Note: the PDK is modified. The flow below ran on ASAP7 with modified .lib files, in which the cells' delays, pin capacitances and power were randomly rescaled. The results are therefore not those of the original ASAP7. The other PDK files (.lef, .gds, wire RC) are unchanged.

===== config.mk =====
export PLATFORM = asap7
export DESIGN_NAME = spi_boot_seq_flat
export DESIGN_NICKNAME = d
export VERILOG_FILES = /design/src/rtl/spi_pkg.sv /design/src/rtl/spi_boot_seq_if.sv /design/src/rtl/spi_boot_seq_mux.sv /design/src/rtl/spi_boot_seq.sv /design/src/flat_wrapper.sv
export SDC_FILE = /design/constraint.sdc
export NUM_CORES = 1
export LEC_CHECK = 0
export BUFFER_PORTS_ARGS = -buffer_cell BUFx2_ASAP7_75t_R
export CAP_MARGIN = 40
export CORE_ASPECT_RATIO = 1.5
export CORE_UTILIZATION = 55
export CORNER = TC
export CTS_CLUSTER_SIZE = 28
export DETAILED_ROUTE_END_ITERATION = 8
export GPL_TIMING_DRIVEN = 0
export HOLD_SLACK_MARGIN = 2.0
export PLACE_DENSITY = 0.88
export SLEW_MARGIN = 10
export SYNTH_ARGS = -nofsm -noshare
export SYNTH_HDL_FRONTEND = slang
export SYNTH_HIERARCHICAL = 1
export SYNTH_MINIMUM_KEEP_SIZE = 0
export SYNTH_SLANG_ARGS = --single-unit
export TC_NLDM_LIB_FILES = /design/modified/asap7sc7p5t_AO_RVT_TT_nldm_211120.lib /design/modified/asap7sc7p5t_INVBUF_RVT_TT_nldm_220122.lib /design/modified/asap7sc7p5t_OA_RVT_TT_nldm_211120.lib /design/modified/asap7sc7p5t_SIMPLE_RVT_TT_nldm_211120.lib /design/modified/asap7sc7p5t_SEQ_RVT_TT_nldm_220123.lib

===== constraint.sdc =====
# times in ps, capacitances in fF
create_clock -name clk -period 400 [get_ports clk]
set_input_delay 20 -clock clk [delete_from_list [all_inputs] [get_ports clk]]
set_output_delay 20 -clock clk [all_outputs]
set_load 5 [all_outputs]

===== src/rtl/spi_pkg.sv =====
// rtl/spi_pkg.sv - SPI register map, flash command bytes and boot FSM encoding.
package spi_pkg;

    localparam logic [31:0] SPI_REG_TX   = 32'd0;
    localparam logic [31:0] SPI_REG_DIV  = 32'd4;
    localparam logic [31:0] SPI_REG_RX   = 32'd8;
    localparam logic [31:0] SPI_REG_BUSY = 32'd12;
    localparam logic [31:0] SPI_REG_CS   = 32'd16;

    localparam logic [7:0] FLASH_CMD_READ = 8'h03;
    localparam logic [7:0] FLASH_DUMMY    = 8'hFF;

    typedef enum logic [3:0] {
        ST_SET_DIV,
        ST_CS_LO,
        ST_TX,
        ST_WAIT0,
        ST_WAIT,
        ST_RX_REQ,
        ST_RX_CAP,
        ST_MEM_WR,
        ST_CS_HI,
        ST_DONE
    } boot_state_e;

    // Byte shifted out for transfer idx: READ opcode, 24-bit address MSB first, then dummies.
    function automatic logic [7:0] header_byte(input logic [2:0] idx, input logic [23:0] base);
        case (idx)
            3'd0:    return FLASH_CMD_READ;
            3'd1:    return base[23:16];
            3'd2:    return base[15:8];
            3'd3:    return base[7:0];
            default: return FLASH_DUMMY;
        endcase
    endfunction

endpackage


===== src/rtl/spi_boot_seq_if.sv =====
// rtl/spi_boot_seq_if.sv - SPI register-port bus (write strobe, address, data, read data).
interface spi_boot_seq_if;
    logic        wen;
    logic [31:0] addr;
    logic [31:0] wdata;
    logic [31:0] rdata;

    modport master (output wen, output addr, output wdata, input rdata);
    modport slave  (input wen, input addr, input wdata, output rdata);
endinterface


===== src/rtl/spi_boot_seq_mux.sv =====
// rtl/spi_boot_seq_mux.sv - SPI register-port ownership mux between sequencer and CPU.
module spi_boot_seq_mux (
    input  logic            own_cpu,
    input  logic            seq_wen,
    input  logic [31:0]     seq_addr,
    input  logic [31:0]     seq_wdata,
    spi_boot_seq_if.slave   cpu,
    spi_boot_seq_if.master  spi
);

    assign spi.wen   = own_cpu ? cpu.wen   : seq_wen;
    assign spi.addr  = own_cpu ? cpu.addr  : seq_addr;
    assign spi.wdata = own_cpu ? cpu.wdata : seq_wdata;

    // The CPU sees nothing from the controller until the boot copy has released the port.
    assign cpu.rdata = own_cpu ? spi.rdata : 32'h0;

endmodule


===== src/rtl/spi_boot_seq.sv =====
// rtl/spi_boot_seq.sv - boot sequencer: copies a flash image into RAM over SPI, then
// hands the SPI register port to the CPU and releases it from hold.
module spi_boot_seq
    import spi_pkg::*;
#(
    parameter logic [23:0] FLASH_BASE = 24'h000000,
    parameter logic [31:0] BOOT_LEN   = 32'd4096,
    parameter logic [31:0] RAM_BASE   = 32'h00000000,
    parameter logic [31:0] CLK_DIV    = 32'd1
) (
    input  logic            clk,
    input  logic            reset,
    spi_boot_seq_if.slave   cpu,
    spi_boot_seq_if.master  spi,
    output logic            mem_wen,
    output logic [31:0]     mem_addr,
    output logic [31:0]     mem_wdata,
    output logic            cpu_hold,
    output logic            boot_done
);

    boot_state_e state_q, state_d;
    logic [2:0]  hdr_cnt_q, hdr_cnt_d;
    logic        tx_hdr_q, tx_hdr_d;
    logic [31:0] byte_cnt_q, byte_cnt_d;
    logic [31:0] word_q, word_d;
    logic        boot_done_q, boot_done_d;
    logic        cpu_hold_q, cpu_hold_d;

    logic        seq_wen;
    logic [31:0] seq_addr;
    logic [31:0] seq_wdata;

    always_ff @(posedge clk) begin
        if (reset) begin
            state_q     <= ST_SET_DIV;
            hdr_cnt_q   <= 3'd0;
            tx_hdr_q    <= 1'b0;
            byte_cnt_q  <= 32'd0;
            word_q      <= 32'd0;
            boot_done_q <= 1'b0;
            cpu_hold_q  <= 1'b1;
        end else begin
            state_q     <= state_d;
            hdr_cnt_q   <= hdr_cnt_d;
            tx_hdr_q    <= tx_hdr_d;
            byte_cnt_q  <= byte_cnt_d;
            word_q      <= word_d;
            boot_done_q <= boot_done_d;
            cpu_hold_q  <= cpu_hold_d;
        end
    end

    always_comb begin
        state_d     = state_q;
        hdr_cnt_d   = hdr_cnt_q;
        tx_hdr_d    = tx_hdr_q;
        byte_cnt_d  = byte_cnt_q;
        word_d      = word_q;
        boot_done_d = boot_done_q;
        cpu_hold_d  = cpu_hold_q;
        seq_wen     = 1'b0;
        seq_addr    = 32'h0;
        seq_wdata   = 32'h0;
        mem_wen     = 1'b0;
        mem_addr    = 32'h0;
        mem_wdata   = 32'h0;

        case (state_q)
            ST_SET_DIV: begin
                seq_wen   = 1'b1;
                seq_addr  = SPI_REG_DIV;
                seq_wdata = CLK_DIV;
                state_d   = (BOOT_LEN == 32'd0) ? ST_DONE : ST_CS_LO;
            end
            ST_CS_LO: begin
                seq_wen   = 1'b1;
                seq_addr  = SPI_REG_CS;
                seq_wdata = 32'd0;
                state_d   = ST_TX;
            end
            ST_TX: begin
                seq_wen   = 1'b1;
                seq_addr  = SPI_REG_TX;
                seq_wdata = {24'h0, header_byte(hdr_cnt_q, FLASH_BASE)};
                tx_hdr_d  = (hdr_cnt_q != 3'd4);
                if (hdr_cnt_q != 3'd4) begin
                    hdr_cnt_d = hdr_cnt_q + 3'd1;
                end
                state_d   = ST_WAIT0;
            end
            // Read data here still reflects the TX-register access; busy is valid next cycle.
            ST_WAIT0: begin
                seq_addr = SPI_REG_BUSY;
                state_d  = ST_WAIT;
            end
            ST_WAIT: begin
                seq_addr = SPI_REG_BUSY;
                if (!spi.rdata[0]) begin
                    state_d = tx_hdr_q ? ST_TX : ST_RX_REQ;
                end
            end
            ST_RX_REQ: begin
                seq_addr = SPI_REG_RX;
                state_d  = ST_RX_CAP;
            end
            ST_RX_CAP: begin
                seq_addr   = SPI_REG_RX;
                word_d     = word_q | ({24'h0, spi.rdata[7:0]} << {byte_cnt_q[1:0], 3'b000});
                byte_cnt_d = byte_cnt_q + 32'd1;
                if (byte_cnt_q[1:0] == 2'd3 || byte_cnt_q == BOOT_LEN - 32'd1) begin
                    state_d = ST_MEM_WR;
                end else begin
                    state_d = ST_TX;
                end
            end
            // byte_cnt_q already counts the last captured byte, so step back one to find its word.
            ST_MEM_WR: begin
                mem_wen   = 1'b1;
                mem_addr  = RAM_BASE + ((byte_cnt_q - 32'd1) & ~32'd3);
                mem_wdata = word_q;
                word_d    = 32'd0;
                state_d   = (byte_cnt_q == BOOT_LEN) ? ST_CS_HI : ST_TX;
            end
            ST_CS_HI: begin
                seq_wen   = 1'b1;
                seq_addr  = SPI_REG_CS;
                seq_wdata = 32'd1;
                state_d   = ST_DONE;
            end
            ST_DONE: begin
                boot_done_d = 1'b1;
                cpu_hold_d  = 1'b0;
            end
            default: begin
                state_d = ST_SET_DIV;
            end
        endcase

        // Keep both buses quiet while reset is held, even though the state sits in SET_DIV.
        if (reset) begin
            seq_wen   = 1'b0;
            seq_addr  = 32'h0;
            seq_wdata = 32'h0;
            mem_wen   = 1'b0;
            mem_addr  = 32'h0;
            mem_wdata = 32'h0;
        end
    end

    spi_boot_seq_mux u_mux (
        .own_cpu   (boot_done_q),
        .seq_wen   (seq_wen),
        .seq_addr  (seq_addr),
        .seq_wdata (seq_wdata),
        .cpu       (cpu),
        .spi       (spi)
    );

    assign boot_done = boot_done_q;
    assign cpu_hold  = cpu_hold_q;

endmodule


===== src/flat_wrapper.sv =====
// flat-port wrapper written by rule: the top's interface ports become plain ports
module spi_boot_seq_flat import spi_pkg::*;
#(
    parameter logic [23:0] FLASH_BASE = 24'h000000,
    parameter logic [31:0] BOOT_LEN   = 32'd4096,
    parameter logic [31:0] RAM_BASE   = 32'h00000000,
    parameter logic [31:0] CLK_DIV    = 32'd1
)
  (clk, reset, mem_wen, mem_addr, mem_wdata, cpu_hold, boot_done, cpu_wen, cpu_addr, cpu_wdata, cpu_rdata, spi_wen, spi_addr, spi_wdata, spi_rdata);
  spi_boot_seq_if cpu_i ();
  spi_boot_seq_if spi_i ();
  input  logic clk;
  input  logic reset;
  output logic mem_wen;
  output logic [31:0] mem_addr;
  output logic [31:0] mem_wdata;
  output logic cpu_hold;
  output logic boot_done;
  input wire logic [$bits(cpu_i.wen)-1:0] cpu_wen;
  input wire logic [$bits(cpu_i.addr)-1:0] cpu_addr;
  input wire logic [$bits(cpu_i.wdata)-1:0] cpu_wdata;
  output wire logic [$bits(cpu_i.rdata)-1:0] cpu_rdata;
  output wire logic [$bits(spi_i.wen)-1:0] spi_wen;
  output wire logic [$bits(spi_i.addr)-1:0] spi_addr;
  output wire logic [$bits(spi_i.wdata)-1:0] spi_wdata;
  input wire logic [$bits(spi_i.rdata)-1:0] spi_rdata;
  assign cpu_i.wen = cpu_wen;
  assign cpu_i.addr = cpu_addr;
  assign cpu_i.wdata = cpu_wdata;
  assign cpu_rdata = cpu_i.rdata;
  assign spi_wen = spi_i.wen;
  assign spi_addr = spi_i.addr;
  assign spi_wdata = spi_i.wdata;
  assign spi_i.rdata = spi_rdata;
  spi_boot_seq #(.FLASH_BASE(FLASH_BASE), .BOOT_LEN(BOOT_LEN), .RAM_BASE(RAM_BASE), .CLK_DIV(CLK_DIV)) u_core (.clk(clk), .reset(reset), .cpu(cpu_i), .spi(spi_i), .mem_wen(mem_wen), .mem_addr(mem_addr), .mem_wdata(mem_wdata), .cpu_hold(cpu_hold), .boot_done(boot_done));
endmodule

===== asap7_excerpts/config.mk =====
# Excerpt of asap7/config.mk
# The design's config.mk overrides what is set with ?=.
export DONT_USE_CELLS          = *x1p*_ASAP7* *xp*_ASAP7*
export DONT_USE_CELLS          += SDF* ICG*
export IO_PLACER_H             ?= M4
export IO_PLACER_V             ?= M5
export PLACE_DENSITY ?= 0.60
export MIN_ROUTING_LAYER       ?= M2
export MIN_CLK_ROUTING_LAYER   ?= M4
export MAX_ROUTING_LAYER       ?= M7

===== asap7_excerpts/tech.lef =====
# Excerpt of asap7/lef/asap7_tech_1x_201209.lef
LAYER M1
  TYPE ROUTING ;
  DIRECTION VERTICAL ;
  PITCH 0.036 ;
  WIDTH 0.018 ;
END M1
LAYER M2
  TYPE ROUTING ;
  DIRECTION HORIZONTAL ;
  WIDTH 0.018 ;
  PITCH 0.045 0.036 ;
END M2
LAYER M3
  TYPE ROUTING ;
  DIRECTION VERTICAL ;
  PITCH 0.036 ;
  WIDTH 0.018 ;
END M3
LAYER M4
  TYPE ROUTING ;
  DIRECTION HORIZONTAL ;
  PITCH 0.048 ;
  WIDTH 0.024 ;
END M4
LAYER M5
  TYPE ROUTING ;
  DIRECTION VERTICAL ;
  PITCH 0.048 ;
  WIDTH 0.024 ;
END M5
LAYER M6
  TYPE ROUTING ;
  DIRECTION HORIZONTAL ;
  PITCH 0.064 ;
  WIDTH 0.032 ;
END M6
LAYER M7
  TYPE ROUTING ;
  DIRECTION VERTICAL ;
  PITCH 0.064 ;
  WIDTH 0.032 ;
  TYPE ROUTING ;
  DIRECTION VERTICAL ;
END M7
# Excerpt of asap7/lef/asap7sc7p5t_28_R_1x_220121a.lef
SITE asap7sc7p5t
  CLASS CORE ;
  SIZE 0.054 BY 0.270 ;
END asap7sc7p5t

===== asap7_excerpts/setRC.tcl =====
# Excerpt of asap7/setRC.tcl
# kohm/um and fF/um, for estimates until the routed wires are extracted.
set_layer_rc -layer M2 -resistance 4.62311E-02 -capacitance 1.84542E-01
set_layer_rc -layer M3 -resistance 3.63251E-02 -capacitance 1.53955E-01
set_layer_rc -layer M4 -resistance 2.03083E-02 -capacitance 1.89434E-01
set_layer_rc -layer M5 -resistance 1.93005E-02 -capacitance 1.71593E-01
set_layer_rc -layer M6 -resistance 1.18619E-02 -capacitance 1.76146E-01
set_layer_rc -layer M7 -resistance 1.25311E-02 -capacitance 1.47030E-01
set_wire_rc -signal -resistance 3.23151E-02 -capacitance 1.73323E-01
set_wire_rc -clock -resistance 5.13971E-02 -capacitance 1.44549E-01

===== asap7_excerpts/modified/cells.lib =====
/* modified .lib (not the original values) */
/* An excerpt, not the whole library; the values are the modified ones that the flow read. Cells:
   for some kinds of gate, the type with the most instances after synthesis of the first run. Some
   cells of the worst setup path after synthesis of the first run are included. Some of that path's
   arcs have their delay table, with only the index points near the path's slews and loads. Of an
   arc's conditions, only those that set its delay on the path are kept. Further tables are
   examples, with their first few index points only. All files have the units and conditions of the
   first. Other cells, attributes and tables are omitted. */
/* /design/modified/asap7sc7p5t_AO_RVT_TT_nldm_211120.lib (modified) */
library (asap7sc7p5t_AO_RVT_TT_nldm_211120) {
  delay_model : table_lookup;
  capacitive_load_unit (1,ff);
  leakage_power_unit : "1pW";
  time_unit : "1ps";
  voltage_unit : "1V";
  nom_voltage : 0.7;
  lu_table_template (delay_template_7x7_x1) {
    variable_1 : input_net_transition;
    variable_2 : total_output_net_capacitance;
  }
  cell (AO21x2_ASAP7_75t_R) {
    area : 0.10206;
    leakage_power () {
      value : 230.135;
    }
    pin (Y) {
      direction : output;
      function : "(A1 * A2) + (B)";
      timing () {
        related_pin : "A1";
        timing_sense : positive_unate;
        timing_type : combinational;
        cell_rise (delay_template_7x7_x1) {
          index_1 ("5, 10");
          index_2 ("1.44, 2.88");
          values ( \
            "14.8075, 17.4791", \
            "15.644, 18.311" \
          );
        }
      }
    }
    pin (A1) {
      direction : input;
      capacitance : 0.472888;
      rise_capacitance : 0.472888;
      fall_capacitance : 0.466451;
    }
    pin (A2) {
      direction : input;
      capacitance : 0.48603;
      rise_capacitance : 0.48603;
      fall_capacitance : 0.485688;
    }
    pin (B) {
      direction : input;
      capacitance : 0.486579;
      rise_capacitance : 0.480425;
      fall_capacitance : 0.486579;
    }
  }
}
/* /design/modified/asap7sc7p5t_INVBUF_RVT_TT_nldm_220122.lib (modified) */
library (asap7sc7p5t_INVBUF_RVT_TT_nldm_211120) {
  lu_table_template (delay_template_7x7_x1) {
    variable_1 : input_net_transition;
    variable_2 : total_output_net_capacitance;
  }
  power_lut_template (power_template_7x7_x1) {
    variable_1 : input_transition_time;
    variable_2 : total_output_net_capacitance;
  }
  cell (BUFx2_ASAP7_75t_R) {
    area : 0.0729;
    leakage_power () {
      value : 126.876;
    }
    pin (Y) {
      direction : output;
      function : "A";
      internal_power () {
        related_pin : "A";
        rise_power (power_template_7x7_x1) {
          index_1 ("5, 10");
          index_2 ("1.44, 2.88");
          values ( \
            "0.250262, 0.26223", \
            "0.245013, 0.255987" \
          );
        }
      }
    }
    pin (A) {
      direction : input;
      capacitance : 0.475508;
      rise_capacitance : 0.475508;
      fall_capacitance : 0.475465;
    }
  }
  cell (BUFx4f_ASAP7_75t_R) {
    area : 0.11664;
    pin (Y) {
      direction : output;
      function : "A";
      timing () {
        related_pin : "A";
        timing_sense : positive_unate;
        timing_type : combinational;
        cell_fall (delay_template_7x7_x1) {
          index_1 ("10, 20");
          index_2 ("2.88, 5.76");
          values ( \
            "17.4314, 20.0692", \
            "20.6469, 23.3467" \
          );
        }
      }
    }
    pin (A) {
      direction : input;
      capacitance : 0.893729;
      rise_capacitance : 0.893729;
      fall_capacitance : 0.893337;
    }
  }
  cell (INVx1_ASAP7_75t_R) {
    area : 0.04374;
    leakage_power () {
      value : 72.6455;
    }
    pin (Y) {
      direction : output;
      function : "!A";
      timing () {
        related_pin : "A";
        timing_sense : negative_unate;
        timing_type : combinational;
        cell_rise (delay_template_7x7_x1) {
          index_1 ("5, 10");
          index_2 ("0.72, 1.44");
          values ( \
            "5.80201, 8.26665", \
            "7.30746, 9.75736" \
          );
        }
      }
    }
    pin (A) {
      direction : input;
      capacitance : 0.477345;
      rise_capacitance : 0.477345;
      fall_capacitance : 0.477128;
    }
  }
}
/* /design/modified/asap7sc7p5t_OA_RVT_TT_nldm_211120.lib (modified) */
library (asap7sc7p5t_OA_RVT_TT_nldm_211120) {
  lu_table_template (delay_template_7x7_x1) {
    variable_1 : input_net_transition;
    variable_2 : total_output_net_capacitance;
  }
  cell (OA21x2_ASAP7_75t_R) {
    area : 0.10206;
    leakage_power () {
      value : 151.149;
    }
    pin (Y) {
      direction : output;
      function : "(A1 * B) + (A2 * B)";
      timing () {
        related_pin : "A1";
        timing_sense : positive_unate;
        timing_type : combinational;
        cell_rise (delay_template_7x7_x1) {
          index_1 ("5, 10");
          index_2 ("1.44, 2.88, 5.76");
          values ( \
            "16.6176, 19.523, 24.5659", \
            "17.8158, 20.7193, 25.7559" \
          );
        }
      }
    }
    pin (A1) {
      direction : input;
      capacitance : 0.504762;
      rise_capacitance : 0.497902;
      fall_capacitance : 0.504762;
    }
    pin (A2) {
      direction : input;
      capacitance : 0.532251;
      rise_capacitance : 0.531371;
      fall_capacitance : 0.532251;
    }
    pin (B) {
      direction : input;
      capacitance : 0.521115;
      rise_capacitance : 0.521115;
      fall_capacitance : 0.514251;
    }
  }
}
/* /design/modified/asap7sc7p5t_SIMPLE_RVT_TT_nldm_211120.lib (modified) */
library (asap7sc7p5t_SIMPLE_RVT_TT_nldm_211120) {
  lu_table_template (delay_template_7x7_x1) {
    variable_1 : input_net_transition;
    variable_2 : total_output_net_capacitance;
  }
  power_lut_template (power_template_7x7_x1) {
    variable_1 : input_transition_time;
    variable_2 : total_output_net_capacitance;
  }
  cell (AND2x2_ASAP7_75t_R) {
    area : 0.08748;
    leakage_power () {
      value : 143.795;
    }
    pin (Y) {
      direction : output;
      function : "(A * B)";
      timing () {
        related_pin : "B";
        timing_sense : positive_unate;
        timing_type : combinational;
        cell_rise (delay_template_7x7_x1) {
          index_1 ("5, 10, 20");
          index_2 ("1.44, 2.88, 5.76");
          values ( \
            "10.6631, 12.6498, 16.1109", \
            "11.5731, 13.5561, 17.0048", \
            "13.2496, 15.2179, 18.6769" \
          );
        }
      }
      internal_power () {
        related_pin : "B";
        rise_power (power_template_7x7_x1) {
          index_1 ("5, 10, 20");
          index_2 ("1.44, 2.88");
          values ( \
            "0.164591, 0.172043", \
            "0.161412, 0.168782", \
            "0.155686, 0.159963" \
          );
        }
      }
    }
    pin (A) {
      direction : input;
      capacitance : 0.357661;
      rise_capacitance : 0.357661;
      fall_capacitance : 0.347876;
    }
    pin (B) {
      direction : input;
      capacitance : 0.389478;
      rise_capacitance : 0.389258;
      fall_capacitance : 0.389478;
    }
  }
  cell (MAJx2_ASAP7_75t_R) {
    area : 0.13122;
    leakage_power () {
      value : 161.246;
    }
    pin (Y) {
      direction : output;
      function : "(A * B) + (A * C) + (B * C)";
      timing () {
        related_pin : "A";
        timing_sense : positive_unate;
        timing_type : combinational;
        cell_rise (delay_template_7x7_x1) {
          index_1 ("5, 10");
          index_2 ("1.44, 2.88, 5.76");
          values ( \
            "16.1368, 19.0002, 23.8621", \
            "17.2353, 20.093, 24.9546" \
          );
        }
      }
    }
    pin (A) {
      direction : input;
      capacitance : 0.519928;
      rise_capacitance : 0.519611;
      fall_capacitance : 0.519928;
    }
    pin (B) {
      direction : input;
      capacitance : 0.981108;
      rise_capacitance : 0.97333;
      fall_capacitance : 0.981108;
    }
    pin (C) {
      direction : input;
      capacitance : 0.834339;
      rise_capacitance : 0.834339;
      fall_capacitance : 0.833615;
    }
  }
  cell (NAND2x1_ASAP7_75t_R) {
    area : 0.08748;
    leakage_power () {
      value : 82.112;
    }
    pin (Y) {
      direction : output;
      function : "(!A) + (!B)";
      timing () {
        related_pin : "A";
        timing_sense : negative_unate;
        timing_type : combinational;
        cell_rise (delay_template_7x7_x1) {
          index_1 ("5, 10, 20");
          index_2 ("0.72, 1.44, 2.88");
          values ( \
            "7.26397, 9.33891, 13.386", \
            "8.46475, 10.6078, 14.6413", \
            "11.0255, 13.1281, 17.2117" \
          );
        }
      }
    }
    pin (A) {
      direction : input;
      capacitance : 0.910968;
      rise_capacitance : 0.910968;
      fall_capacitance : 0.877653;
    }
    pin (B) {
      direction : input;
      capacitance : 0.911105;
      rise_capacitance : 0.909736;
      fall_capacitance : 0.911105;
    }
  }
  cell (NOR2x1_ASAP7_75t_R) {
    area : 0.08748;
    leakage_power () {
      value : 97.6547;
    }
    pin (Y) {
      direction : output;
      function : "(!A * !B)";
      timing () {
        related_pin : "A";
        timing_sense : negative_unate;
        timing_type : combinational;
        cell_rise (delay_template_7x7_x1) {
          index_1 ("5, 10");
          index_2 ("0.72, 1.44");
          values ( \
            "5.41275, 7.04902", \
            "6.28966, 7.93885" \
          );
        }
      }
    }
    pin (A) {
      direction : input;
      capacitance : 1.05143;
      rise_capacitance : 1.01193;
      fall_capacitance : 1.05143;
    }
    pin (B) {
      direction : input;
      capacitance : 1.06804;
      rise_capacitance : 1.06804;
      fall_capacitance : 1.06545;
    }
  }
  cell (OR3x1_ASAP7_75t_R) {
    area : 0.08748;
    leakage_power () {
      value : 74.0899;
    }
    pin (Y) {
      direction : output;
      function : "(A) + (B) + (C)";
      timing () {
        related_pin : "B";
        timing_sense : positive_unate;
        timing_type : combinational;
        cell_fall (delay_template_7x7_x1) {
          index_1 ("20, 40");
          index_2 ("1.44, 2.88");
          values ( \
            "32.48, 38.0583", \
            "36.7326, 42.3567" \
          );
        }
      }
    }
    pin (A) {
      direction : input;
      capacitance : 0.508698;
      rise_capacitance : 0.508698;
      fall_capacitance : 0.506894;
    }
    pin (B) {
      direction : input;
      capacitance : 0.475633;
      rise_capacitance : 0.465899;
      fall_capacitance : 0.475633;
    }
    pin (C) {
      direction : input;
      capacitance : 0.475879;
      rise_capacitance : 0.465237;
      fall_capacitance : 0.475879;
    }
  }
  cell (OR4x1_ASAP7_75t_R) {
    area : 0.10206;
    pin (Y) {
      direction : output;
      function : "(A) + (B) + (C) + (D)";
      timing () {
        related_pin : "B";
        timing_sense : positive_unate;
        timing_type : combinational;
        cell_fall (delay_template_7x7_x1) {
          index_1 ("10, 20");
          index_2 ("2.88, 5.76, 11.52");
          values ( \
            "43.2674, 53.6419, 72.1805", \
            "45.3067, 55.6893, 74.215" \
          );
        }
      }
    }
    pin (A) {
      direction : input;
      capacitance : 0.51271;
      rise_capacitance : 0.51271;
      fall_capacitance : 0.509548;
    }
    pin (B) {
      direction : input;
      capacitance : 0.474595;
      rise_capacitance : 0.465324;
      fall_capacitance : 0.474595;
    }
    pin (C) {
      direction : input;
      capacitance : 0.471088;
      rise_capacitance : 0.461845;
      fall_capacitance : 0.471088;
    }
    pin (D) {
      direction : input;
      capacitance : 0.48782;
      rise_capacitance : 0.477121;
      fall_capacitance : 0.48782;
    }
  }
  cell (OR5x1_ASAP7_75t_R) {
    area : 0.11664;
    pin (Y) {
      direction : output;
      function : "(A) + (B) + (C) + (D) + (E)";
      timing () {
        related_pin : "C";
        timing_sense : positive_unate;
        timing_type : combinational;
        cell_fall (delay_template_7x7_x1) {
          index_1 ("10, 20");
          index_2 ("0.72, 1.44");
          values ( \
            "41.4838, 45.7351", \
            "43.3921, 47.6569" \
          );
        }
      }
    }
    pin (A) {
      direction : input;
      capacitance : 0.444328;
      rise_capacitance : 0.444328;
      fall_capacitance : 0.443155;
    }
    pin (B) {
      direction : input;
      capacitance : 0.403914;
      rise_capacitance : 0.394014;
      fall_capacitance : 0.403914;
    }
    pin (C) {
      direction : input;
      capacitance : 0.402485;
      rise_capacitance : 0.392302;
      fall_capacitance : 0.402485;
    }
    pin (D) {
      direction : input;
      capacitance : 0.403027;
      rise_capacitance : 0.393055;
      fall_capacitance : 0.403027;
    }
    pin (E) {
      direction : input;
      capacitance : 0.435112;
      rise_capacitance : 0.424418;
      fall_capacitance : 0.435112;
    }
  }
  cell (TIELOx1_ASAP7_75t_R) {
    area : 0.04374;
    leakage_power () {
      value : 1.90393;
    }
    pin (L) {
      direction : output;
      function : "0";
    }
  }
  cell (XNOR2x2_ASAP7_75t_R) {
    area : 0.16038;
    leakage_power () {
      value : 189.23;
    }
    pin (Y) {
      direction : output;
      function : "(A * B) + (!A * !B)";
    }
    pin (A) {
      direction : input;
      capacitance : 0.758671;
      rise_capacitance : 0.755347;
      fall_capacitance : 0.758671;
    }
    pin (B) {
      direction : input;
      capacitance : 0.733471;
      rise_capacitance : 0.733471;
      fall_capacitance : 0.651901;
    }
  }
  cell (XOR2x2_ASAP7_75t_R) {
    area : 0.16038;
    pin (Y) {
      direction : output;
      function : "(A * !B) + (!A * B)";
      timing () {
        related_pin : "B";
        timing_sense : negative_unate;
        timing_type : combinational;
        when : "A";
        cell_rise (delay_template_7x7_x1) {
          index_1 ("10, 20");
          index_2 ("1.44, 2.88");
          values ( \
            "26.3917, 29.3104", \
            "29.0593, 31.9777" \
          );
        }
      }
    }
    pin (A) {
      direction : input;
      capacitance : 0.718253;
      rise_capacitance : 0.654535;
      fall_capacitance : 0.718253;
    }
    pin (B) {
      direction : input;
      capacitance : 0.758184;
      rise_capacitance : 0.758184;
      fall_capacitance : 0.752183;
    }
  }
}
/* /design/modified/asap7sc7p5t_SEQ_RVT_TT_nldm_220123.lib (modified) */
library (asap7sc7p5t_SEQ_RVT_TT_nldm_220123) {
  lu_table_template (delay_template_7x7) {
    variable_1 : input_net_transition;
    variable_2 : total_output_net_capacitance;
  }
  power_lut_template (passive_power_template_7x1) {
    variable_1 : input_transition_time;
  }
  cell (DFFHQNx1_ASAP7_75t_R) {
    area : 0.2916;
    leakage_power () {
      value : 190.682;
    }
    pin (QN) {
      direction : output;
      function : "IQN";
      timing () {
        related_pin : "CLK";
        timing_sense : non_unate;
        timing_type : rising_edge;
        cell_fall (delay_template_7x7) {
          index_1 ("5, 10");
          index_2 ("0.72, 1.44, 2.88");
          values ( \
            "34.0474, 37.9718, 44.2087", \
            "35.3515, 39.2749, 45.5123" \
          );
        }
      }
    }
    pin (CLK) {
      direction : input;
      capacitance : 0.408273;
      rise_capacitance : 0.408042;
      fall_capacitance : 0.408273;
      internal_power () {
        when : "(!D * !QN)";
        fall_power (passive_power_template_7x1) {
          index_1 ("5, 10, 20");
          values ( \
            "0.625482, 0.621741, 0.615312" \
          );
        }
      }
    }
    pin (D) {
      direction : input;
      capacitance : 0.480587;
      rise_capacitance : 0.480587;
      fall_capacitance : 0.477907;
    }
    ff (IQN,IQNN) {
      clocked_on : "CLK";
      next_state : "!D";
    }
  }
}

Results with the modified .lib:
Word level (Yosys, flattened, before mapping)
Index checks and enable logic that the tools add are counted.
{"block": "word_totals", "word_cells": 65, "ff_bits": 74, "out_inout_bits": 164, "inputBits": 99}
{"block": "op_classes", "n_shift": 1, "bitwise_logic": 2, "n_mux": 23, "n_reduce_logical": 12, "eq_ne": 17, "addsub": 3}
{"operator": "$mux W32", "count": 7}
{"operator": "$pmux W32 S2", "count": 1}
{"operator": "$pmux W4 S10", "count": 1}
{"operator": "$add A32 B1 Y32 const B", "count": 1}
{"operator": "$eq A32 B12 Y1 const B", "count": 1}
{"operator": "$eq A32 B13 Y1 const B", "count": 1}
{"operator": "$or A32 B32 Y32", "count": 1}
{"operator": "$pmux W8 S2", "count": 2}
{"operator": "$shl A8 B5 Y32", "count": 1}
{"operator": "$sub A32 B1 Y32 const B", "count": 1}
{"operator": "$pmux W5 S4", "count": 1}
{"operator": "$eq A4 B3 Y1 const B", "count": 4}
{"operator": "$eq A4 B2 Y1 const B", "count": 2}
{"operator": "$eq A4 B4 Y1 const B", "count": 2}
{"operator": "$mux W4", "count": 2}
{"operator": "$mux W8", "count": 1}
{"operator": "$reduce_or A2 Y1", "count": 4}
{"operator": "$eq A3 B2 Y1 const B", "count": 2}
{"operator": "$mux W3", "count": 2}
{"operator": "$mux W1", "count": 5}
{"operator": "$mux W5", "count": 1}
{"operator": "$eq A4 B1 Y1 const B", "count": 1}
{"operator": "$logic_not A4 Y1", "count": 1}
{"operator": "$reduce_and A2 Y1", "count": 2}
{"operator": "11 further kinds", "count": 11}

Depth between registers and ports, before layout
Gate-level depths: netlist of the first run.
{"block": "depth", "ltp_word": 6, "ltp_mapped": 8, "ltp_nobuf": 5}

Modules after synthesis
The synthesis of the first run kept the hierarchy.
{"module": "spi_boot_seq", "n_inst": 1, "area_per_inst_um2": 65.829, "cells_each": 532, "seq_area_each_um2": 21.578}
{"module": "spi_boot_seq_mux", "n_inst": 1, "area_per_inst_um2": 16.782, "cells_each": 180, "seq_area_each_um2": 0.000}

Least setup slack after synthesis of the first run
OpenSTA, ideal clock, no wires.
{"block": "synth_timing", "path_type": "flip-flop to flip-flop", "start": "register u_core.byte_cnt_q[8]", "end": "register u_core.byte_cnt_q[21]", "setup_slack_ps": 147.8, "period_less_slack_ps": 252.2, "arrival_ps": 244.7, "stages_incl_launch_ff": 8, "path_buffers": 2, "setup_time_ps": 7.5, "required_time_ps": 392.5, "cell_sequence": "DFFHQNx1 -> BUFx4f -> OR4x1 -> OR3x1 -> BUFx2 -> OR5x1 -> XOR2x2 -> AND2x2"}
{"block": "synth_between", "elab_chain_cells": 1}
{"element": "from (decl)", "line": "spi_boot_seq.sv:25", "text": "logic [31:0] byte_cnt_q, byte_cnt_d;"}
{"element": "from (signal assigned)", "line": "spi_boot_seq.sv:47", "text": "byte_cnt_q <= byte_cnt_d;"}
{"element": "$add A32 B1 Y32", "line": "spi_boot_seq.sv:110", "text": "byte_cnt_d = byte_cnt_q + 32'd1;"}
Every way passes these cells.
A chain may end at the register's enable or synchronous reset.

Worst setup path after layout of the first run
{"block": "layout_timing", "start": "register u_core.state_q[1]", "end": "output port mem_addr[28]"}
{"block": "layout_between", "elab_chain_cells": 3}
{"element": "from (decl)", "line": "spi_boot_seq.sv:22", "text": "boot_state_e state_q, state_d;"}
{"element": "from (signal assigned)", "line": "spi_boot_seq.sv:44", "text": "state_q <= state_d;"}
{"element": "$eq A4 B3 Y1", "line": "spi_boot_seq.sv:69", "text": "case (state_q)"}
{"element": "$mux W32", "line": "spi_boot_seq.sv:69"}
{"element": "$mux W32", "line": "spi_boot_seq.sv:141", "text": "if (reset) begin"}
{"element": "to (decl)", "line": "flat_wrapper.sv:15", "text": "output logic [31:0] mem_addr;"}
Every way passes these cells.

Cells and area after synthesis of the first run, for the excerpt's cell types
{"lib_cell": "AND2x2", "count": 136, "total_area_um2": 11.897}
{"lib_cell": "DFFHQNx1", "count": 74, "total_area_um2": 21.578}
{"lib_cell": "BUFx2", "count": 72, "total_area_um2": 5.249}
{"lib_cell": "AO21x2", "count": 50, "total_area_um2": 5.103}
{"lib_cell": "NOR2x1", "count": 44, "total_area_um2": 3.849}
{"lib_cell": "NAND2x1", "count": 41, "total_area_um2": 3.587}
{"lib_cell": "OR3x1", "count": 28, "total_area_um2": 2.449}
{"lib_cell": "OA21x2", "count": 19, "total_area_um2": 1.939}
{"lib_cell": "XNOR2x2", "count": 18, "total_area_um2": 2.887}
{"lib_cell": "INVx1", "count": 16, "total_area_um2": 0.700}
{"lib_cell": "XOR2x2", "count": 15, "total_area_um2": 2.406}
{"lib_cell": "OR4x1", "count": 14, "total_area_um2": 1.429}
{"lib_cell": "OR5x1", "count": 8, "total_area_um2": 0.933}
{"lib_cell": "BUFx4f", "count": 4, "total_area_um2": 0.467}
{"lib_cell": "MAJx2", "count": 1, "total_area_um2": 0.131}
{"lib_cell": "TIELOx1", "count": 1, "total_area_um2": 0.044}
{"lib_cell": "types not in the excerpt (15)", "count": 171, "total_area_um2": 17.963}
{"lib_cell": "total", "count": 712, "total_area_um2": 82.610}

Cell delays on the worst setup path before layout of the first run
OpenSTA, ideal clock, no wires.
{"block": "synth_path_start", "path_type": "flip-flop to flip-flop", "launch_clk_at_ps": 0.0}
{"lib_cell": "DFFHQNx1", "arc": "CLK to QN", "edge_in_out": "rise to fall", "input_slew_ps": 0.0, "fanout": 1, "load_cap_fF": 0.89, "arc_delay_ps": 33.7}
{"lib_cell": "BUFx4f", "arc": "A to Y", "edge_in_out": "fall to fall", "input_slew_ps": 15.2, "fanout": 9, "load_cap_fF": 5.37, "arc_delay_ps": 21.4}
{"lib_cell": "OR4x1", "arc": "B to Y", "edge_in_out": "fall to fall", "input_slew_ps": 12.3, "fanout": 7, "load_cap_fF": 3.70, "arc_delay_ps": 46.7}
{"lib_cell": "OR3x1", "arc": "B to Y", "edge_in_out": "fall to fall", "input_slew_ps": 32.0, "fanout": 4, "load_cap_fF": 1.90, "arc_delay_ps": 36.8}
{"lib_cell": "BUFx2", "arc": "A to Y", "edge_in_out": "fall to fall", "input_slew_ps": 18.9, "fanout": 10, "load_cap_fF": 5.05, "arc_delay_ps": 27.3}
{"lib_cell": "OR5x1", "arc": "C to Y", "edge_in_out": "fall to fall", "input_slew_ps": 19.3, "fanout": 1, "load_cap_fF": 0.75, "arc_delay_ps": 43.4}
{"lib_cell": "XOR2x2", "arc": "B to Y", "edge_in_out": "fall to rise", "input_slew_ps": 15.5, "fanout": 1, "load_cap_fF": 0.39, "arc_delay_ps": 25.7}
{"lib_cell": "AND2x2", "arc": "B to Y", "edge_in_out": "rise to rise", "input_slew_ps": 6.6, "fanout": 1, "load_cap_fF": 0.48, "arc_delay_ps": 9.6}
{"block": "synth_path_end", "arrival_ps": 244.7, "required_time_ps": 392.5, "setup_slack_ps": 147.8}

Results with the modified .lib:
==> impl_metrics.ini, run 1 <==
[cells_and_area]
fill_cells = 810
antennaDiodeCount = 0
area_delta_synth_final_pct = 34.6
nNetsFinal = 1154
drive_gt1_frac = 0.597
fin_cells = 1170

[global_route]
grt_max_degree = 16
track_usage = 0.126
grt_pass1_wl_um = 3370
grt_pass1_vias = 7042
overflow = 0

[sta]
tns_ps = 0
final.period_utilization = 0.872
timing.slew.headroom = 0.810
rsz0062_at_grt = no
worstMarginPinSlew_ps = 60.9
max_freq_mhz = 2870
min_period_ps = 349
final-hold-violation-count = 0
drv_slew = 0
setup_viol = 0
skew_ps = 4.17

[pwr]
swShare = 0.281
p_seq_frac = 0.392
powerDensity_nw_per_um2 = 5960
vdd_drop_max_mv = 2.92
p_comb_frac = 0.338
power_switching_uw = 186
p_int_uw = 476
clkPwrFrac = 0.269
leakagePower_nw = 118

[floorplan]
die_w_um = 12.0
die_area_sq_um = 204
num_rows = 55
pin_count = 263
die-height_um = 17.0
core_area_sq_um = 148
initial_core_util = 0.560

[worst_setup_path]
arrival_ps = 329
rr_worst_depth = 7
crit_fanout = 10
crit_required_ps = 380
setup.worst_path.class = reg -> out
worstSetupEndpointType = output port
worstSetupStartpointType = flip-flop

[hold_path]
min_path_cells = 4
min_path_type = in -> reg

[routing]
wl_per_cell_um = 1.86
drtAntennaViolNets = 0
route.detailed.drc = 0
via_per_inst = 6.39
vias = 7475
wl_m2_um = 792
route.m4.wl_um = 194
drtPass1Iterations = 4
wl_um = 2180
drt-initial-drc-count = 149
m3_length_um = 1070

[clock_tree]
cts_buffer_depth = 2
cts_root_buf = BUFx4
cts_buffers = 9
cts_tree = done
cts.repair.resized = 0
cts_max_level = 3
clock_sinks = 74
clk_latency_ps = 56
clk_pin_slew_worst_paths_ps = 22

[flow_run]
cap_violations = 0

[placed_design]
io_buffers = 260
dp_hpwl_um = 1770
gp_congestion = 0.560
dp.cells = 1136

[synth]
synth-seq-area-share = 0.261
synth_ff_type = DFFHQNx1
synthArstFlopShare = 0
ys_ff_latch = 74
syn_avg_cell_area_sq_um = 0.116
ys_warn_count = 34
syn_inst = 712
synth_area_sq_um = 82.6
ys_types = 31

[run_status]
status = completed
[cell type report]
| class | instances | area [sq um] | share of cell area |
|---|---|---|---|
| multi-input combinational | 532 | 52.9 | 0.476 |
| sequential | 74 | 21.6 | 0.194 |
| timing repair buffer | 278 | 20.3 | 0.182 |
| buffer | 88 | 7.29 | 0.0656 |
| tap | 110 | 3.21 | 0.0289 |
| tie | 55 | 2.41 | 0.0216 |
| clock inverter | 6 | 1.49 | 0.0134 |
| clock buffer | 10 | 1.24 | 0.0111 |
| inverter | 17 | 0.773 | 0.00695 |
[power by group through the flow]
| stage | clock network [mW] | registers (mW) | logic, mW |
|---|---|---|---|
| finish | 0.179 | 0.260 | 0.224 |
| floorplan | 0 | 0.269 | 0.161 |
| global placement | 0 | 0.270 | 0.218 |
| CTS | 0.179 | 0.260 | 0.222 |
| detailed placement | 0 | 0.270 | 0.219 |
| global route | 0.186 | 0.260 | 0.232 |
[through the flow]
stage | hold WS (ps) | setup WS, ps | power (mW) | instance area (sq um) | utilization
finish | 9.34 | 51.0 | 0.663 | 111 | 0.753
global route | 6.59 | 38.4 | 0.678 | 111 | 0.753
CTS | 2.03 | 51.8 | 0.661 | 111 | 0.750
detailed placement | 37.4 | 114 | 0.489 | 107 | 0.726
global placement | 36.8 | 116 | 0.488 | 107 | 0.726
floorplan | 15.9 | 148 | 0.430 | 85.0 | -
[registers in the layout (all words and copies together), names as in the netlist]
signal / cells
u_core/tx_hdr_q: 1
u_core/byte_cnt_q: 32
u_core/hdr_cnt_q: 3
u_core/cpu_hold: 1
u_core/boot_done: 1
u_core/word_q: 32
u_core/state_q: 4
[worst max-delay path, stage by stage (launching register included)]
cell and delay (ps):
DFFHQNx1 46, OR2x2 33, OR3x1 37, OR2x2 24, BUFx2 23, INVx1 18
BUFx2 33, AND3x1 17, BUFx2 14, BUFx2 23
[worst paths after layout]
path,startpoint,slack (ps),endpoint
min,spi_rdata[0],9,u_core/word_q[24]
max reg2reg,u_core/byte_cnt_q[8],121,u_core/byte_cnt_q[20]
max,u_core/state_q[1],51,mem_addr[28]
min reg2reg,u_core/cpu_hold,38,u_core/cpu_hold
[synth_stat cells (18+ instances only)]
cell type	n	area (sq um)
AND4x1	24	2.45
NOR2x1	44	3.85
DFFHQNx1	74	21.6
AO21x2	50	5.10
OR3x1	28	2.45
AND2x2	136	11.9
NAND2x1	41	3.59
BUFx2	72	5.25
XNOR2x2	18	2.89
AOI21x1	37	4.32
OA21x2	19	1.94
AND3x1	36	3.15
AO21x1	25	2.19
[cells in the final DEF (no fill, tap or decap), drive strengths merged, types with 6 or more instances in the layout]
cell type / instances
OR2: 6
OR5: 8
TIELO: 55
AO21: 75
DFFHQN: 74
INV: 19
AND5: 9
AND3: 36
AOI21: 37
OAI21: 12
BUF: 376
NAND2: 41
XNOR2: 18
AND2: 136
OR4: 14
NOR2: 44
AND4: 24
OR3: 28
OA21: 19
XOR2: 15
[routing by layer]
layer,part of all wire,global-route usage
M6,0,0
M3,0.49,0.264
M5,0.055,0.0455
M7,0,0
M4,0.089,0.0372
M2,0.36,0.265
[cell families (layout without fill, tap and decap cells)]
logic type	count (synthesis)	in the layout	share of synthesized area
simple gates	349	349	0.385
flops	74	74	0.261
other cells	1	55	0.000529
fa+ha+maj	1	1	0.00159
compound gates	149	149	0.190
buf+inv	105	399	0.0976
xor+xnor	33	33	0.0641
[what timing repair did]
item,CTS,global route
endpoints found under the hold margin,32,15
hold buffers,12,6
setup buffers,0,0
Power figures use the tool's default switching activity.
==> inputs of run 2 (changes only) <==
--- a/config.mk
+++ b/config.mk
@@ -8,13 +8,13 @@
 export BUFFER_PORTS_ARGS = -buffer_cell BUFx2_ASAP7_75t_R
 export CAP_MARGIN = 40
 export CORE_ASPECT_RATIO = 1.5
-export CORE_UTILIZATION = 55
+export CORE_UTILIZATION = 51
 export CORNER = TC
 export CTS_CLUSTER_SIZE = 28
 export DETAILED_ROUTE_END_ITERATION = 8
 export GPL_TIMING_DRIVEN = 0
-export HOLD_SLACK_MARGIN = 2.0
-export PLACE_DENSITY = 0.88
+export HOLD_SLACK_MARGIN = 3.0
+export PLACE_DENSITY = 0.82
 export SLEW_MARGIN = 10
 export SYNTH_ARGS = -nofsm -noshare
 export SYNTH_HDL_FRONTEND = slang
==> constraint.sdc (replaced) <==
# times in ps, capacitances in fF
create_clock -name clk -period 390 [get_ports clk]
set_input_delay 19.5 -clock clk [delete_from_list [all_inputs] [get_ports clk]]
set_output_delay 19.5 -clock clk [all_outputs]
set_load 5 [all_outputs]
Results with the modified .lib:
==> run 2 against run 1 <==
Register-to-register slack worse by 9.8 ps; worst setup slack got worse by 11 ps; combinational power is 2% higher; first-iteration DRC count did not move; count of clock-buffer cells in the layout is 1 higher; power up 5.9%; global-route usage decreased by 1.0 points; critical path type unchanged.
==> impl_metrics.ini, run 2 (synthesized netlist as in run 1, its figures left out) <==
[sta]
min_period_ps = 350
tns_ps = 0
worstMarginPinSlew_ps = 59.9
final-hold-violation-count = 0
timing.slew.headroom = 0.813
rsz0062_at_grt = no
final.period_utilization = 0.898
setup_viol = 0
max_freq_mhz = 2860
skew_ps = 4.00
drv_slew = 0

[worst_setup_path]
worstSetupStartpointType = flip-flop
setup.worst_path.class = reg -> out
worstSetupEndpointType = output port
crit_fanout = 10
crit_required_ps = 371
arrival_ps = 331

[global_route]
grt_pass1_wl_um = 3300
track_usage = 0.116
overflow = 0
grt_pass1_vias = 7021
grt_max_degree = 16

[pwr]
power_switching_uw = 190
swShare = 0.270
powerDensity_nw_per_um2 = 6290
leakagePower_nw = 118
p_seq_frac = 0.380
clkPwrFrac = 0.294
p_int_uw = 512
p_comb_frac = 0.326
vdd_drop_max_mv = 3.85

[clock_tree]
cts_max_level = 3
clock_sinks = 74
cts_buffer_depth = 2
clk_latency_ps = 56
cts_tree = done
cts_buffers = 9
clk_pin_slew_worst_paths_ps = 23
hold_buffers = 18
cts_setup_buffers = 0
cts_root_buf = BUFx4
cts.repair.resized = 0

[cells_and_area]
multi_input_area_sq_um = 52.9
fill_cells = 922
reg_top3 = u_core/byte_cnt_q (32), u_core/word_q (32), u_core/state_q (4)
area_delta_synth_final_pct = 35.1
drive_gt1_frac = 0.598
seq_area_sq_um = 21.6
layout.cells.most_common_list = 351 x BUFx2, 136 x AND2x2, 74 x DFFHQNx1
antennaDiodeCount = 0
fin_area_sq_um = 112
nNetsFinal = 1155
mostFrequentLayoutCell = BUFx2

[placed_design]
gp_congestion = 0.583
io_buffers = 260
placed_cell_area_sq_um = 107
dp_hpwl_um = 1740

[routing]
m3_length_um = 1030
wl_m2_um = 764
route.detailed.drc = 0
wl_per_cell_um = 1.83
drtAntennaViolNets = 0
drt-initial-drc-count = 149
wl_um = 2160
drtPass1Iterations = 3
vias = 7408
route.m4.wl_um = 222
via_per_inst = 6.30

[floorplan]
core_area_sq_um = 159
initial_core_util = 0.520
die_area_sq_um = 218
num_rows = 57
pin_count = 263
die_w_um = 12.4
die-height_um = 17.6

[flow_run]
cap_violations = 0

[hold_path]
min_path_type = in -> reg

[run_status]
status = completed
run 2: cell count changes in the layout (fill, tap and decap cells not counted), sizes merged:
cell | before | now
BUF | 376 | 378
INV | 19 | 18
run 2: final cells by class:
class	count	share of cell area
multi-input combinational	532	0.474
buffer	88	0.0653
tap	114	0.0298
inverter	17	0.00692
tie	55	0.0216
clock buffer	11	0.0140
sequential	74	0.193
timing repair buffer	279	0.182
clock inverter	5	0.0128
run 2: per-layer routing:
metal	track usage	vias up	share of wire
M1	-	3016	-
M2	0.242	3795	0.35
M3	0.237	444	0.48
M4	0.0397	153	0.10
M5	0.0464	0	0.065
M6	0	0	0
M7	0	-	0
run 2: path summary, 6_finish.rpt:
path,startpoint,endpoint,slack [ps],cells after the start
hold / removal,reset,u_core/state_q[1],6,4
hold reg to reg,u_core/cpu_hold,u_core/cpu_hold,38,1
setup / recovery,u_core/state_q[2],mem_addr[28],40,9
setup reg to reg,u_core/byte_cnt_q[8],u_core/byte_cnt_q[21],112,7
run 2: power by group through the flow:
stage | logic (mW) | clock network (mW) | registers [mW]
CTS | 0.229 | 0.208 | 0.267
finish | 0.229 | 0.206 | 0.267
detailed placement | 0.224 | 0 | 0.277
floorplan | 0.165 | 0 | 0.276
global route | 0.236 | 0.214 | 0.267
global placement | 0.223 | 0 | 0.277
run 2: per-stage QoR:
| step | setup slack, ps | hold WS, ps | power (mW) | util | cells |
|---|---|---|---|---|---|
| finish | 39.8 | 5.72 | 0.702 | 0.703 | 1175 |
| CTS | 41.7 | 3.55 | 0.703 | 0.703 | 1174 |
| floorplan | 138 | 15.4 | 0.441 | - | 766 |
| global route | 30.0 | 4.87 | 0.717 | 0.703 | 1175 |
| global placement | 106 | 36.3 | 0.500 | 0.676 | 1140 |
| detailed placement | 106 | 36.3 | 0.501 | 0.676 | 1140 |
run 2: critical path, cell delays in order (launching register included):
cell	delay, ps
DFFHQNx1	46
OR2x2	33
OR3x1	36
OR2x2	24
BUFx2	23
INVx1	19
BUFx2	34
AND3x1	16
BUFx2	14
BUFx2	23
==> inputs of run 3 (changes only) <==
--- a/config.mk
+++ b/config.mk
@@ -7,7 +7,6 @@
 export LEC_CHECK = 0
 export BUFFER_PORTS_ARGS = -buffer_cell BUFx2_ASAP7_75t_R
 export CAP_MARGIN = 40
-export CORE_ASPECT_RATIO = 1.5
 export CORE_UTILIZATION = 51
 export CORNER = TC
 export CTS_CLUSTER_SIZE = 28
==> constraint.sdc (replaced) <==
# times in ps, capacitances in fF
create_clock -name clk -period 390 [get_ports clk]
set_input_delay 19.5 -clock clk [delete_from_list [all_inputs] [get_ports clk]]
set_output_delay 19.5 -clock clk [all_outputs]
set_load 2 [all_outputs]
Results with the modified .lib:
==> run 3 against run 2 <==
Power down 7.1%; count of clock-buffer cells in the layout down 1; clock power down 15%.
==> impl_metrics.ini, run 3 (synthesized netlist as in run 1, its figures left out) <==
[worst_setup_path]
setup.worst_path.class = reg -> out
worstSetupStartpointType = flip-flop
crit_start = u_core/state_q[1]
regToRegSetupSlack_ps = 111
rr_worst_depth = 7
worstSetupEndpointType = output port
arrival_ps = 322
r2r-end = u_core/byte_cnt_q[21]
crit_required_ps = 371
crit_fanout = 10
worstReg2RegStart = u_core/byte_cnt_q[8]
crit_end = mem_addr[28]

[sta]
worstMarginPinSlew_ps = 62.4
holdWs_ps = 7.30
setup_viol = 0
min_period_ps = 341
rsz0062_at_grt = no
max_freq_mhz = 2930
skew_ps = 4.05
tns_ps = 0
final-hold-violation-count = 0
final.period_utilization = 0.875
timing.slew.headroom = 0.805
drv_slew = 0

[cells_and_area]
fin_area_sq_um = 110
nNetsFinal = 1157
fill_cells = 922
drive_gt1_frac = 0.598
antennaDiodeCount = 0
fin_cells = 1155
layout.cells.most_common_list = 353 x BUFx2, 136 x AND2x2, 74 x DFFHQNx1
mostFrequentLayoutCell = BUFx2
area_delta_synth_final_pct = 33.7
reg_top3 = u_core/byte_cnt_q (32), u_core/word_q (32), u_core/state_q (4)

[pwr]
leakagePower_nw = 118
powerDensity_nw_per_um2 = 5900
vdd_drop_max_mv = 2.05

[clock_tree]
clock_sinks = 74
clk_pin_slew_worst_paths_ps = 23
clk_latency_ps = 56
cts_root_buf = BUFx4
cts_tree = done
hold_buffers = 18
cts_buffer_depth = 2
cts.repair.resized = 0
cts_max_level = 3
cts_buffers = 9
cts_setup_buffers = 0

[floorplan]
num_rows = 46
die_w_um = 14.7
die-height_um = 14.7
die_area_sq_um = 217
pin_count = 263
initial_core_util = 0.524
core_area_sq_um = 158

[global_route]
grt_pass1_vias = 6836
grt_pass1_wl_um = 3300
track_usage = 0.118
grt_max_degree = 15
overflow = 0

[run_status]
status = completed

[placed_design]
gp_congestion = 0.571
io_buffers = 260
dp_hpwl_um = 1730
dp.cells = 1118
placed_cell_area_sq_um = 107

[hold_path]
min_path_type = in -> reg

[routing]
vias = 7473
wl_per_cell_um = 1.89
drtAntennaViolNets = 0
drtPass1Iterations = 4
via_per_inst = 6.47
drt-initial-drc-count = 174
route.detailed.drc = 0
wl_um = 2180

[flow_run]
cap_violations = 0
[run 3: cell types whose count changed in the layout (fill, tap and decap cells not counted)]
cell / previous run / this run
BUFx2: 351 / 353
INVx4: 1 / 3
CKINVDCx6p67: 2 / 1
INVx5: 0 / 1
CKINVDCx8: 1 / 0
BUFx16f: 2 / 1
[run 3: through the flow]
step                      setup slack, ps   util  power (mW)
after floorplan                       138      -       0.421
after global placement                112  0.676       0.479
after detailed placement              112  0.676       0.481
after CTS                            48.8  0.699       0.652
after global routing                 35.8  0.701       0.669
final                                48.6  0.701       0.652
[run 3: worst min-delay path by stage]
stage | end | slack [ps] | depth (start not counted) | start
final | u_core/word_q[0] | 7 | 4 | spi_rdata[0]
after global routing | u_core/word_q[0] | 5 | 4 | spi_rdata[0]
after CTS | u_core/word_q[15] | 3 | 4 | spi_rdata[7]
after floorplan | u_core/state_q[1] | 15 | 1 | reset
after global placement | u_core/state_q[1] | 37 | 2 | reset
after detailed placement | u_core/state_q[1] | 37 | 2 | reset
[run 3: worst max-delay path, stage by stage, from the launching register on]
cell,delay [ps]
DFFHQNx1,47
OR2x2,34
OR3x1,36
OR2x2,24
BUFx2,23
INVx1,18
BUFx2,34
AND3x1,16
BUFx2,14
BUFx2,17
[run 3: layout make-up]
type / count / area [sq um] / share of cell area
multi-input cells: 532 / 52.9 / 0.479
flip-flops and latches: 74 / 21.6 / 0.195
repair buffers: 281 / 20.5 / 0.186
plain buffers: 88 / 7.29 / 0.0660
well taps: 92 / 2.68 / 0.0243
tie cells: 55 / 2.41 / 0.0218
clock buffers: 10 / 1.24 / 0.0112
clock inverters: 6 / 1.04 / 0.00938
inverters: 17 / 0.773 / 0.00700
[run 3: routing by layer]
layer | wire (um) | up-vias | track usage
M1 | - | 3020 | -
M2 | 760 | 3748 | 0.266
M3 | 988 | 574 | 0.236
M4 | 327 | 129 | 0.0397
M5 | 101 | 2 | 0.0342
M6 | 0 | 0 | 0
M7 | 0 | - | 0
[run 3: power breakdown]
group | total (mW) | internal [mW] | switching (mW) | leakage (nW)
sequential | 0.267 | 0.259 | 0.00796 | 13.4
clock | 0.176 | 0.0946 | 0.0817 | 2.54
combinational | 0.209 | 0.132 | 0.0762 | 102
total | 0.652 | 0.486 | 0.166 | 118
